**config.mk**
```make
export PLATFORM = asap7
export DESIGN_NAME = word_change_scheduler_flat
export DESIGN_NICKNAME = d
export VERILOG_FILES = /design/src/rtl/word_change_scheduler_pkg.sv /design/src/rtl/word_change_scheduler_if.sv /design/src/rtl/word_change_channel.sv /design/src/rtl/word_change_scheduler.sv /design/src/flat_wrapper.sv
export SDC_FILE = /design/constraint.sdc
export NUM_CORES = 1
export LEC_CHECK = 0
export BUFFER_PORTS_ARGS = -buffer_cell BUFx2_ASAP7_75t_R
export CAP_MARGIN = 20
export CORE_MARGIN = 1
export CORE_UTILIZATION = 40
export CORNER = TC
export DETAILED_ROUTE_END_ITERATION = 8
export GPL_ROUTABILITY_DRIVEN = 1
export GPL_TIMING_DRIVEN = 1
export PLACE_DENSITY = 0.71
export SKIP_LAST_GASP = 1
export SYNTH_ARGS = -nofsm -noshare
export SYNTH_HDL_FRONTEND = slang
export SYNTH_SLANG_ARGS = --single-unit
```
**constraint.sdc**
```tcl
# times in ps, capacitances in fF
create_clock -name clock -period 370 [get_ports clock]
set_input_delay 37 -clock clock [delete_from_list [all_inputs] [get_ports clock]]
set_output_delay 37 -clock clock [all_outputs]
set_load 5 [all_outputs]
```
**src/rtl/word_change_scheduler_pkg.sv**
```systemverilog
// word_change_scheduler_pkg: shared types, index-width helper and reset values for the change scheduler
package word_change_scheduler_pkg;

    typedef enum logic {
        EMPTY = 1'b0,
        FULL  = 1'b1
    } out_state_e;

    function automatic int channel_index_width(input int n);
        return (n > 1) ? $clog2(n) : 1;
    endfunction

    localparam out_state_e STATE_RESET   = EMPTY;
    localparam logic       PRIMED_RESET  = 1'b0;
    localparam logic       PENDING_RESET = 1'b0;
    localparam logic       OVERRUN_RESET = 1'b0;

endpackage

```
**src/rtl/word_change_scheduler_if.sv**
```systemverilog
// word_change_scheduler_if: monitored words in, serialised change events out; master = scheduler, slave = consumer
interface word_change_scheduler_if
    import word_change_scheduler_pkg::*;
#(
    parameter int CHANNEL_COUNT = 4,
    parameter int WORD_WIDTH    = 8
);
    localparam int IW = channel_index_width(CHANNEL_COUNT);

    logic [CHANNEL_COUNT*WORD_WIDTH-1:0] input_words;
    logic [CHANNEL_COUNT-1:0]            enable_mask;
    logic                                event_valid;
    logic                                event_ready;
    logic [IW-1:0]                       event_channel;
    logic [WORD_WIDTH-1:0]               event_word;
    logic [CHANNEL_COUNT-1:0]            pending;
    logic [CHANNEL_COUNT-1:0]            overrun;
    logic                                overrun_clear;

    modport master (
        input  input_words, enable_mask, event_ready, overrun_clear,
        output event_valid, event_channel, event_word, pending, overrun
    );

    modport slave (
        output input_words, enable_mask, event_ready, overrun_clear,
        input  event_valid, event_channel, event_word, pending, overrun
    );

endinterface

```
**src/rtl/word_change_channel.sv**
```systemverilog
// word_change_channel: per-word change detector with pending flag, latest-value snapshot and optional overrun (WORD_CHANGE_SCHEDULER_OVERRUN_EN)
module word_change_channel
    import word_change_scheduler_pkg::*;
#(
    parameter int WORD_WIDTH = 8
) (
    input  logic                  clock,
    input  logic                  clear_n,
    input  logic [WORD_WIDTH-1:0] word,
    input  logic                  enable,
    input  logic                  primed,
    input  logic                  grant,
    input  logic                  overrun_clear,
    output logic                  pending,
    output logic [WORD_WIDTH-1:0] snapshot,
    output logic                  overrun
);
    logic [WORD_WIDTH-1:0] prev_q, prev_d, snapshot_q, snapshot_d;
    logic                  pending_q, pending_d, change;

    // A new change beats a same-cycle grant, so the channel stays pending with the newest word
    always_comb begin
        change     = primed && enable && (word != prev_q);
        prev_d     = word;
        snapshot_d = change ? word : snapshot_q;
        pending_d  = change || (pending_q && !grant && enable);
    end

    // Channel state registers
    always_ff @(posedge clock or negedge clear_n) begin
        if (!clear_n) begin
            prev_q     <= '0;
            snapshot_q <= '0;
            pending_q  <= PENDING_RESET;
        end else begin
            prev_q     <= prev_d;
            snapshot_q <= snapshot_d;
            pending_q  <= pending_d;
        end
    end

    assign pending  = pending_q;
    assign snapshot = snapshot_q;

`ifdef WORD_CHANGE_SCHEDULER_OVERRUN_EN
    logic overrun_q, overrun_d;

    // Sticky overrun: a change lands on a still-unreported value; setting wins over clearing
    always_comb begin
        overrun_d = (overrun_q && !overrun_clear) || (change && pending_q && !grant);
    end

    // Overrun register
    always_ff @(posedge clock or negedge clear_n) begin
        if (!clear_n) overrun_q <= OVERRUN_RESET;
        else          overrun_q <= overrun_d;
    end

    assign overrun = overrun_q;
`else
    logic unused_overrun_clear;

    assign unused_overrun_clear = overrun_clear;
    assign overrun              = 1'b0;
`endif

endmodule

```
**src/rtl/word_change_scheduler.sv**
```systemverilog
// word_change_scheduler: round-robin serialiser of per-word change events onto one ready/valid port; overrun tracking under WORD_CHANGE_SCHEDULER_OVERRUN_EN
module word_change_scheduler
    import word_change_scheduler_pkg::*;
#(
    parameter int CHANNEL_COUNT = 4,
    parameter int WORD_WIDTH    = 8
) (
    input logic                      clock,
    input logic                      clear_n,
    word_change_scheduler_if.master  bus
);
    localparam int            IW               = channel_index_width(CHANNEL_COUNT);
    localparam logic [IW-1:0] LAST_GRANT_RESET = IW'(CHANNEL_COUNT - 1);

    out_state_e               state_q, state_d;
    logic                     primed_q, primed_d;
    logic [IW-1:0]            last_grant_q, last_grant_d, channel_q, channel_d, sel, idx;
    logic [WORD_WIDTH-1:0]    word_q, word_d;
    logic [CHANNEL_COUNT-1:0] pending, overrun, grant;
    logic [WORD_WIDTH-1:0]    snapshot [CHANNEL_COUNT];
    logic                     found, load;

    for (genvar g = 0; g < CHANNEL_COUNT; g++) begin : g_ch
        word_change_channel #(.WORD_WIDTH(WORD_WIDTH)) u_ch (
            .clock         (clock),
            .clear_n       (clear_n),
            .word          (bus.input_words[g*WORD_WIDTH +: WORD_WIDTH]),
            .enable        (bus.enable_mask[g]),
            .primed        (primed_q),
            .grant         (grant[g]),
            .overrun_clear (bus.overrun_clear),
            .pending       (pending[g]),
            .snapshot      (snapshot[g]),
            .overrun       (overrun[g])
        );
    end

    // Round-robin pick: first pending channel strictly after the last grant, wrapping around
    always_comb begin
        found = 1'b0;
        sel   = last_grant_q;
        idx   = last_grant_q;
        for (int k = 1; k <= CHANNEL_COUNT; k++) begin
            idx = IW'((int'(last_grant_q) + k) % CHANNEL_COUNT);
            if (!found && pending[idx]) begin
                found = 1'b1;
                sel   = idx;
            end
        end
        load  = found && (state_q == EMPTY || bus.event_ready);
        grant = load ? (CHANNEL_COUNT'(1) << sel) : '0;
    end

    // Output register: load on empty or on handshake, drain to EMPTY when nothing is left
    always_comb begin
        primed_d     = 1'b1;
        state_d      = load ? FULL : (bus.event_ready ? EMPTY : state_q);
        channel_d    = load ? sel : channel_q;
        word_d       = load ? snapshot[sel] : word_q;
        last_grant_d = load ? sel : last_grant_q;
    end

    // Scheduler state and registered event outputs
    always_ff @(posedge clock or negedge clear_n) begin
        if (!clear_n) begin
            state_q      <= STATE_RESET;
            primed_q     <= PRIMED_RESET;
            channel_q    <= '0;
            word_q       <= '0;
            last_grant_q <= LAST_GRANT_RESET;
        end else begin
            state_q      <= state_d;
            primed_q     <= primed_d;
            channel_q    <= channel_d;
            word_q       <= word_d;
            last_grant_q <= last_grant_d;
        end
    end

    assign bus.event_valid   = (state_q == FULL);
    assign bus.event_channel = channel_q;
    assign bus.event_word    = word_q;
    assign bus.pending       = pending;
    assign bus.overrun       = overrun;

endmodule

```
**src/flat_wrapper.sv**
```systemverilog
// flat-port wrapper written by rule: the top's interface ports become plain ports
module word_change_scheduler_flat import word_change_scheduler_pkg::*;
#(
    parameter int CHANNEL_COUNT = 4,
    parameter int WORD_WIDTH    = 8
)
  (clock, clear_n, bus_input_words, bus_enable_mask, bus_event_ready, bus_overrun_clear, bus_event_valid, bus_event_channel, bus_event_word, bus_pending, bus_overrun);
  word_change_scheduler_if #(.CHANNEL_COUNT(CHANNEL_COUNT), .WORD_WIDTH(WORD_WIDTH)) bus_i ();
  input logic clock;
  input logic clear_n;
  input wire logic [$bits(bus_i.input_words)-1:0] bus_input_words;
  input wire logic [$bits(bus_i.enable_mask)-1:0] bus_enable_mask;
  input wire logic [$bits(bus_i.event_ready)-1:0] bus_event_ready;
  input wire logic [$bits(bus_i.overrun_clear)-1:0] bus_overrun_clear;
  output wire logic [$bits(bus_i.event_valid)-1:0] bus_event_valid;
  output wire logic [$bits(bus_i.event_channel)-1:0] bus_event_channel;
  output wire logic [$bits(bus_i.event_word)-1:0] bus_event_word;
  output wire logic [$bits(bus_i.pending)-1:0] bus_pending;
  output wire logic [$bits(bus_i.overrun)-1:0] bus_overrun;
  assign bus_i.input_words = bus_input_words;
  assign bus_i.enable_mask = bus_enable_mask;
  assign bus_i.event_ready = bus_event_ready;
  assign bus_i.overrun_clear = bus_overrun_clear;
  assign bus_event_valid = bus_i.event_valid;
  assign bus_event_channel = bus_i.event_channel;
  assign bus_event_word = bus_i.event_word;
  assign bus_pending = bus_i.pending;
  assign bus_overrun = bus_i.overrun;
  word_change_scheduler #(.CHANNEL_COUNT(CHANNEL_COUNT), .WORD_WIDTH(WORD_WIDTH)) u_core (.clock(clock), .clear_n(clear_n), .bus(bus_i));
endmodule
```
# After elaboration in Yosys (flattened, before gate mapping)
# Cells that the tools add are included.
word_totals:
  input_bits: 40
  output_inout_bits: 19
  word_cells: 88
  register_bits: 82
op_classes:
  n_addsub: 4
  n_bitwise: 2
  muxes: 22
  eq_ne: 4
  n_lt_le_gt_ge: 5
  shift: 1
  reduce_logical: 33
op_table:
  columns: ["cell", "count"]
  rows:
  - ["!= test 8 bit", 4]
  - ["logical AND 1 bit", 20]
  - ["binary-select mux 8 bit (select 2 bit)", 1]
  - ["two-way mux 8 bit", 2]
  - ["< comparator 2 x 3 -> 1 bit, second input constant", 4]
  - ["two-way mux 1 bit", 10]
  - ["binary-select mux 1 bit (select 2 bit)", 4]
  - ["two-way mux 2 bit", 4]
  - ["zero test 1 bit", 7]
  - ["logical OR 1 bit", 5]
  - ["adder 2 x 1 -> 2 bit, second input constant", 2]
  - ["adder 2 bit, second input constant", 2]
  - ["two-way mux 4 bit", 1]
  - ["left shift 1 x 2 -> 4 bit, first input constant", 1]
  - [">= comparator 3 bit, second input constant", 1]
  - ["NOT 2 -> 3 bit", 1]
  - ["nonzero test 2 bit", 1]
  - ["NOT 1 bit", 1]

# Logic depth before layout (Yosys ltp)
logic_depth:
  depth_word: 19
  depth_mapped: 8
  mapped_depth_nobuf: 6

# By module
# From an unflattened synthesis, not the netlist that was laid out.
unflattened:
  hier_cells: 401
  hier_area_um2: 68.322
by_module_without_submodules:
  columns: ["module", "cells_per_inst", "n_inst", "seq_area_each_um2", "area_per_inst_um2"]
  rows:
  - ["word_change_channel", 62, 4, 6.444, 12.058]
  - ["word_change_scheduler", 153, 1, 5.307, 20.091]

# Least setup slack after synthesis
# Ideal clock, no wire load.
synth_path:
  path_type: "register -> register"
  from: "reg u_core.last_grant_q[1]"
  to: "reg u_core.word_q[2], in the netlist u_core.bus.event_word[2]"
  n_path_buf: 2
  path_stages_with_launch: 8
  slack_ps: 88.3
  synth_period_minus_slack_ps: 281.7
  required_time_ps: 341.4
  arrival_time_ps: 253.1
  setup_ps: 28.6
  path_cell_list: "DFFASRHQNx1 AND2x2 AO21x1 AO221x2 BUFx3 BUFx2 AO21x1 AOI221x1"
synth_via:
  elab_chain_len: 17
  word_cells_on_any_way: 31
  classes_between: "4 x add/sub; 19 x mux; 1 x bitwise; 7 x reduce/logical"
synth_rtl:
  columns: ["item", "line_no", "rtl"]
  rows:
  - ["start, declared", "word_change_scheduler.sv:17", "logic [IW-1:0] last_grant_q, last_grant_d, channel_q, channel_d, sel, idx;"]
  - ["start signal, assigned", "word_change_scheduler.sv:76", "last_grant_q <= last_grant_d;"]
  - ["adder 2 x 1 -> 2 bit", "word_change_scheduler.sv:44", "idx = IW'((int'(last_grant_q) + k) % CHANNEL_COUNT);"]
  - ["binary-select mux 1 bit (select 2 bit)", "word_change_scheduler.sv:45", "if (!found && pending[idx]) begin"]
  - ["two-way mux 1 bit (implied by the code)", "word_change_scheduler.sv:45", null]
  - ["two-way mux 1 bit", "word_change_scheduler.sv:45", null]
  - ["zero test 1 bit", "word_change_scheduler.sv:45", null]
  - ["logical AND 1 bit", "word_change_scheduler.sv:45", null]
  - ["two-way mux 1 bit", "word_change_scheduler.sv:45", null]
  - ["zero test 1 bit", "word_change_scheduler.sv:45", null]
  - ["logical AND 1 bit", "word_change_scheduler.sv:45", null]
  - ["two-way mux 1 bit", "word_change_scheduler.sv:45", null]
  - ["zero test 1 bit", "word_change_scheduler.sv:45", null]
  - ["logical AND 1 bit", "word_change_scheduler.sv:45", null]
  - ["two-way mux 2 bit", "word_change_scheduler.sv:45", null]
  - ["NOT 2 -> 3 bit (implied by the code)", "word_change_scheduler.sv:59", "word_d = load ? snapshot[sel] : word_q;"]
  - ["binary-select mux 8 bit (select 2 bit)", "word_change_scheduler.sv:59", null]
  - ["two-way mux 8 bit (implied by the code) (2 in series)", "word_change_scheduler.sv:59", null]
  - ["end signal, assigned", "word_change_scheduler.sv:75", "word_q <= word_d;"]
  - ["end, declared", "word_change_scheduler.sv:18", "logic [WORD_WIDTH-1:0] word_q, word_d;"]
# Parallel ways exist; a longest one is shown, timed or not. The select of a mux whose other input is x is not followed.
# A chain may end at the register's enable or synchronous reset.

# Final worst setup path
layout_path:
  from: "reg u_core.g_ch[3].u_ch.prev_q[0]"
  to: "reg u_core.g_ch[3].u_ch.snapshot_q[5]"
layout_via:
  elab_chain_len: 2
layout_rtl:
  columns: ["item", "line_no", "rtl"]
  rows:
  - ["start, declared", "word_change_channel.sv:18", "logic [WORD_WIDTH-1:0] prev_q, prev_d, snapshot_q, snapshot_d;"]
  - ["start signal, assigned", "word_change_channel.sv:36", "prev_q <= prev_d;"]
  - ["!= test 8 bit", "word_change_channel.sv:23", "change = primed && enable && (word != prev_q);"]
  - ["logical AND 1 bit", "word_change_channel.sv:23", null]
  - ["end signal, assigned", "word_change_channel.sv:37", "snapshot_q <= snapshot_d;"]
  - ["end, declared", "word_change_channel.sv:18", null]
# Every way passes these cells.

==> run_results.csv <==
group,metric,value,unit
layout,drive_gt1_share,45.1,%
layout,n_fill_cell,687,
logic_synthesis,yosys_warnings,1,
routing,drc,0,
pwr,pwr-share-seq,41.1,%
placed_design,io_buffers,53,
layout,final_cell_area,70.0,µm²
clocking,ctsResizeCount,0,
clocking,clk_pin_slew_worst_paths,26,ps
die,ios,59,
logic_synthesis,syn_area_per_cell,0.174,µm²
die,core_region_area,135,µm²
run_status,run_status,"complete, no violations",
placed_design,gp_congestion,0.535,
timing,relSlewSlack,53.8,%
setup_path,end_kind,"flip-flop",
timing,fin_crit,308,ps
worst_hold_path,hp-class,"primary input to flip-flop",
die,die-height,13.7,µm
setup_path,cp.required,416,ps
timing,setup_violations,0,
timing,setup_slack,61.9,ps
setup_path,cp.arrival,354,ps
layout,fin_nets,556,
logic_synthesis,synth_cells,315,
timing,maxSlewViolCount,0,
die,dieArea,188,µm²
setup_path,path_delay_family,"simple AND/OR/NAND/NOR gates",
setup_path,cp_max_fo,17,
layout,n_antenna_cell,0,
clocking,cts_tree,"done",
clocking,numCtsBuffers,9,
setup_path,worstSetupPathType,"flip-flop to flip-flop",
layout,final_common_cell,"BUFx2",
timing,hold_viol_final,0,
setup_path,slowest_stage,"OR3x1",
routing,dr.pass1.iters,3,
global_route,grt_pass1_vias,3369,
die,start_util,40.4,%
pwr,comb_power_share,37.7,%
global_route,grt_pass1_wl,1.60,mm
pwr,power_frac_clock,21.2,%
timing,max_freq,3250,MHz
worst_hold_path,whs_path_depth,4,
layout,final_cell_mix,"BUFx2, TIEHIx1, DFFASRHQNx1, NAND2x1, OA21x2",
routing,wl_per_cell,1.57,µm
routing,wl_m2,385,µm
pwr,power.total,0.000742,W
clocking,cts_setup_buffers,0,
job,cap_violations,0,
clocking,clock_latency,64,ps
setup_path,crit_buf_inv,0,
timing,post-route-period-util,83.3,%
die,rows,43,
routing,drt_wl_total,953,µm
global_route,grt_usage,6.57,%
setup_path,path_depth,5,
global_route,grt_max_degree,46,
die,die_w,13.7,µm
routing,dr.first_iter.drc_count,96,
setup_path,ff2ff_path_depth,5,
placed_design,place_ws,65.9,ps
logic_synthesis,seq_area_frac_synth,56.8,%
timing,fin_skew,4.26,ps
placed_design,place_hpwl,699,µm
pwr,vdd_drop_max,0.00291,V
routing,ant_nets,0,
clocking,cts.sinks,82,
timing,worst_slew_pin_slew,148,ps
routing,wl_m3,461,µm
logic_synthesis,synth-seq-cells,82,
pwr,cellPowerDensity,10600,nW/µm²
routing,viasPerCell,5.76,
pwr,power.share.switching,36.5,%
pwr,p_leak,42.7,nW
placed_design,placed_cell_area,63.4,µm²
routing,vias,3494,
clocking,htreeDepth,3,
routing,m4RoutedLength,61,µm
pwr,power_switching,0.000271,W
layout,synthToLayoutAreaGrowth,27.9,%
logic_synthesis,yosysUniqueCellTypes,29,
setup_path,slowest_delay,74,ps
timing,whs,4.09,ps
timing,finalSetupTns,0,ps
logic_synthesis,syn-cell-area,54.8,µm²
setup_path,start_kind,"flip-flop",
clocking,clockBufferDepth,2,
global_route,grt.overflow.total,0,
timing,rsz0062_at_grt,"false",
setup_path,crit_chain,"XOR2x2 > AND4x1 > AND5x1 > OR3x1 > OA21x2",
clocking,cts-root-buf,"BUFx4",
pwr,power.internal,0.000471,W
-- layer usage --
metal / vias to the layer above / share of wire (%) / track usage, %
M7: - / 0 / 0
M6: 0 / 0 / 0
M5: 0 / 4.6 / 3.26
M4: 43 / 6.4 / 1.66
M3: 150 / 48 / 12.3
M2: 1959 / 40 / 15.3
M1: 1342 / - / -
-- metrics by stage --
stage          instances  util, %
2_1_floorplan        400        -
3_3_place_gp         522     46.8
3_5_place_dp         522     46.8
4_1_cts              607     51.7
5_1_grt              607     51.7
6_report             607     51.7
-- Yosys cell counts --
library cell	instances	area, µm²
DFFASRHQNx1	82	31.1
NAND2x1	48	4.20
OA21x2	33	3.37
XOR2x2	32	5.13
INVx1	17	0.744
AO21x1	16	1.40
AND2x2	15	1.31
BUFx2	11	0.802
BUFx3	6	0.525
AND4x1	5	0.510
AOI221x1	5	1.02
OAI21x1	5	0.583
OR2x2	5	0.437
AND5x1	4	0.467
AO32x1	4	0.467
BUFx4f	4	0.467
OR3x1	4	0.350
AO21x2	3	0.306
INVx2	3	0.175
NOR2x1	3	0.262
AOI21x1	2	0.233
AND3x1	1	0.0875
AO221x1	1	0.146
AO221x2	1	0.160
AOI22x1	1	0.146
BUFx6f	1	0.146
OAI22x1	1	0.146
TIEHIx1	1	0.0437
TIELOx1	1	0.0437
-- path summary, 6_finish.rpt --
path / startpoint / endpoint / slack [ps]
worst max-delay path: u_core.g_ch[3].u_ch.prev_q[0] / u_core.g_ch[3].u_ch.snapshot[5] / 62
worst min-delay path: bus_enable_mask[3] / u_core.g_ch[3].u_ch.pending / 4
worst max register to register: u_core.g_ch[3].u_ch.prev_q[0] / u_core.g_ch[3].u_ch.snapshot[5] / 62
worst min register to register: u_core.bus.event_channel[0] / u_core.bus.event_channel[0] / 57
max in group asynchronous: clear_n / u_core.last_grant_q[1] / 272
min in group asynchronous: clear_n / u_core.g_ch[3].u_ch.prev_q[7] / 8
-- layout make-up --
type | count | area, µm² | share of cell area [%]
clock buffers | 12 | 1.34 | 1.92
clock inverters | 4 | 0.306 | 0.437
inverters | 20 | 0.919 | 1.31
multi-input cells | 189 | 20.7 | 29.6
flip-flops and latches | 82 | 31.1 | 44.4
well taps | 86 | 2.51 | 3.58
tie cells | 87 | 3.81 | 5.43
repair buffers | 127 | 9.33 | 13.3
-- power by group through the flow --
stage	Sequential (W)	Clock, W	Combinational (W)
floorplan	0.000304	0	0.000229
global placement	0.000311	0	0.000265
detailed placement	0.000312	0	0.000268
CTS	0.000305	0.000159	0.000280
global route	0.000307	0.000167	0.000293
finish	0.000305	0.000157	0.000280
-- kinds of logic (layout without fill, tap and decap cells) --
family	count (synthesis)	count (layout)	share of synthesized area, %
AND/OR/NAND/NOR	85	85	13.9
buffers and inverters	42	163	5.22
flip-flops	82	82	56.8
AO/OA/AOI/OAI	72	72	14.6
XOR/XNOR	32	32	9.37
other	2	87	0.160
-- worst reg2reg max path, stage by stage (launching register included) --
cell and delay [ps]:
DFFASRHQNx1 63, XOR2x2 38, AND4x1 31, AND5x1 37, OR3x1 74, OA21x2 47
-- sequential cells by signal (all words and copies together) (netlist names) --
signal	cells
u_core.bus.event_channel	2
u_core.bus.event_word	8
u_core.bus.event_valid	1
u_core.g_ch.u_ch.snapshot	32
u_core.last_grant_q	2
u_core.primed_q	1
u_core.g_ch.u_ch.pending	4
u_core.g_ch.u_ch.prev_q	32
-- what timing repair did --
| item | in CTS | in global routing |
|---|---|---|
| hold endpoints to repair | 66 | 0 |
| hold buffers | 69 | 0 |
| setup endpoints to repair | 0 | 0 |
(Power assumes the default switching activity.)
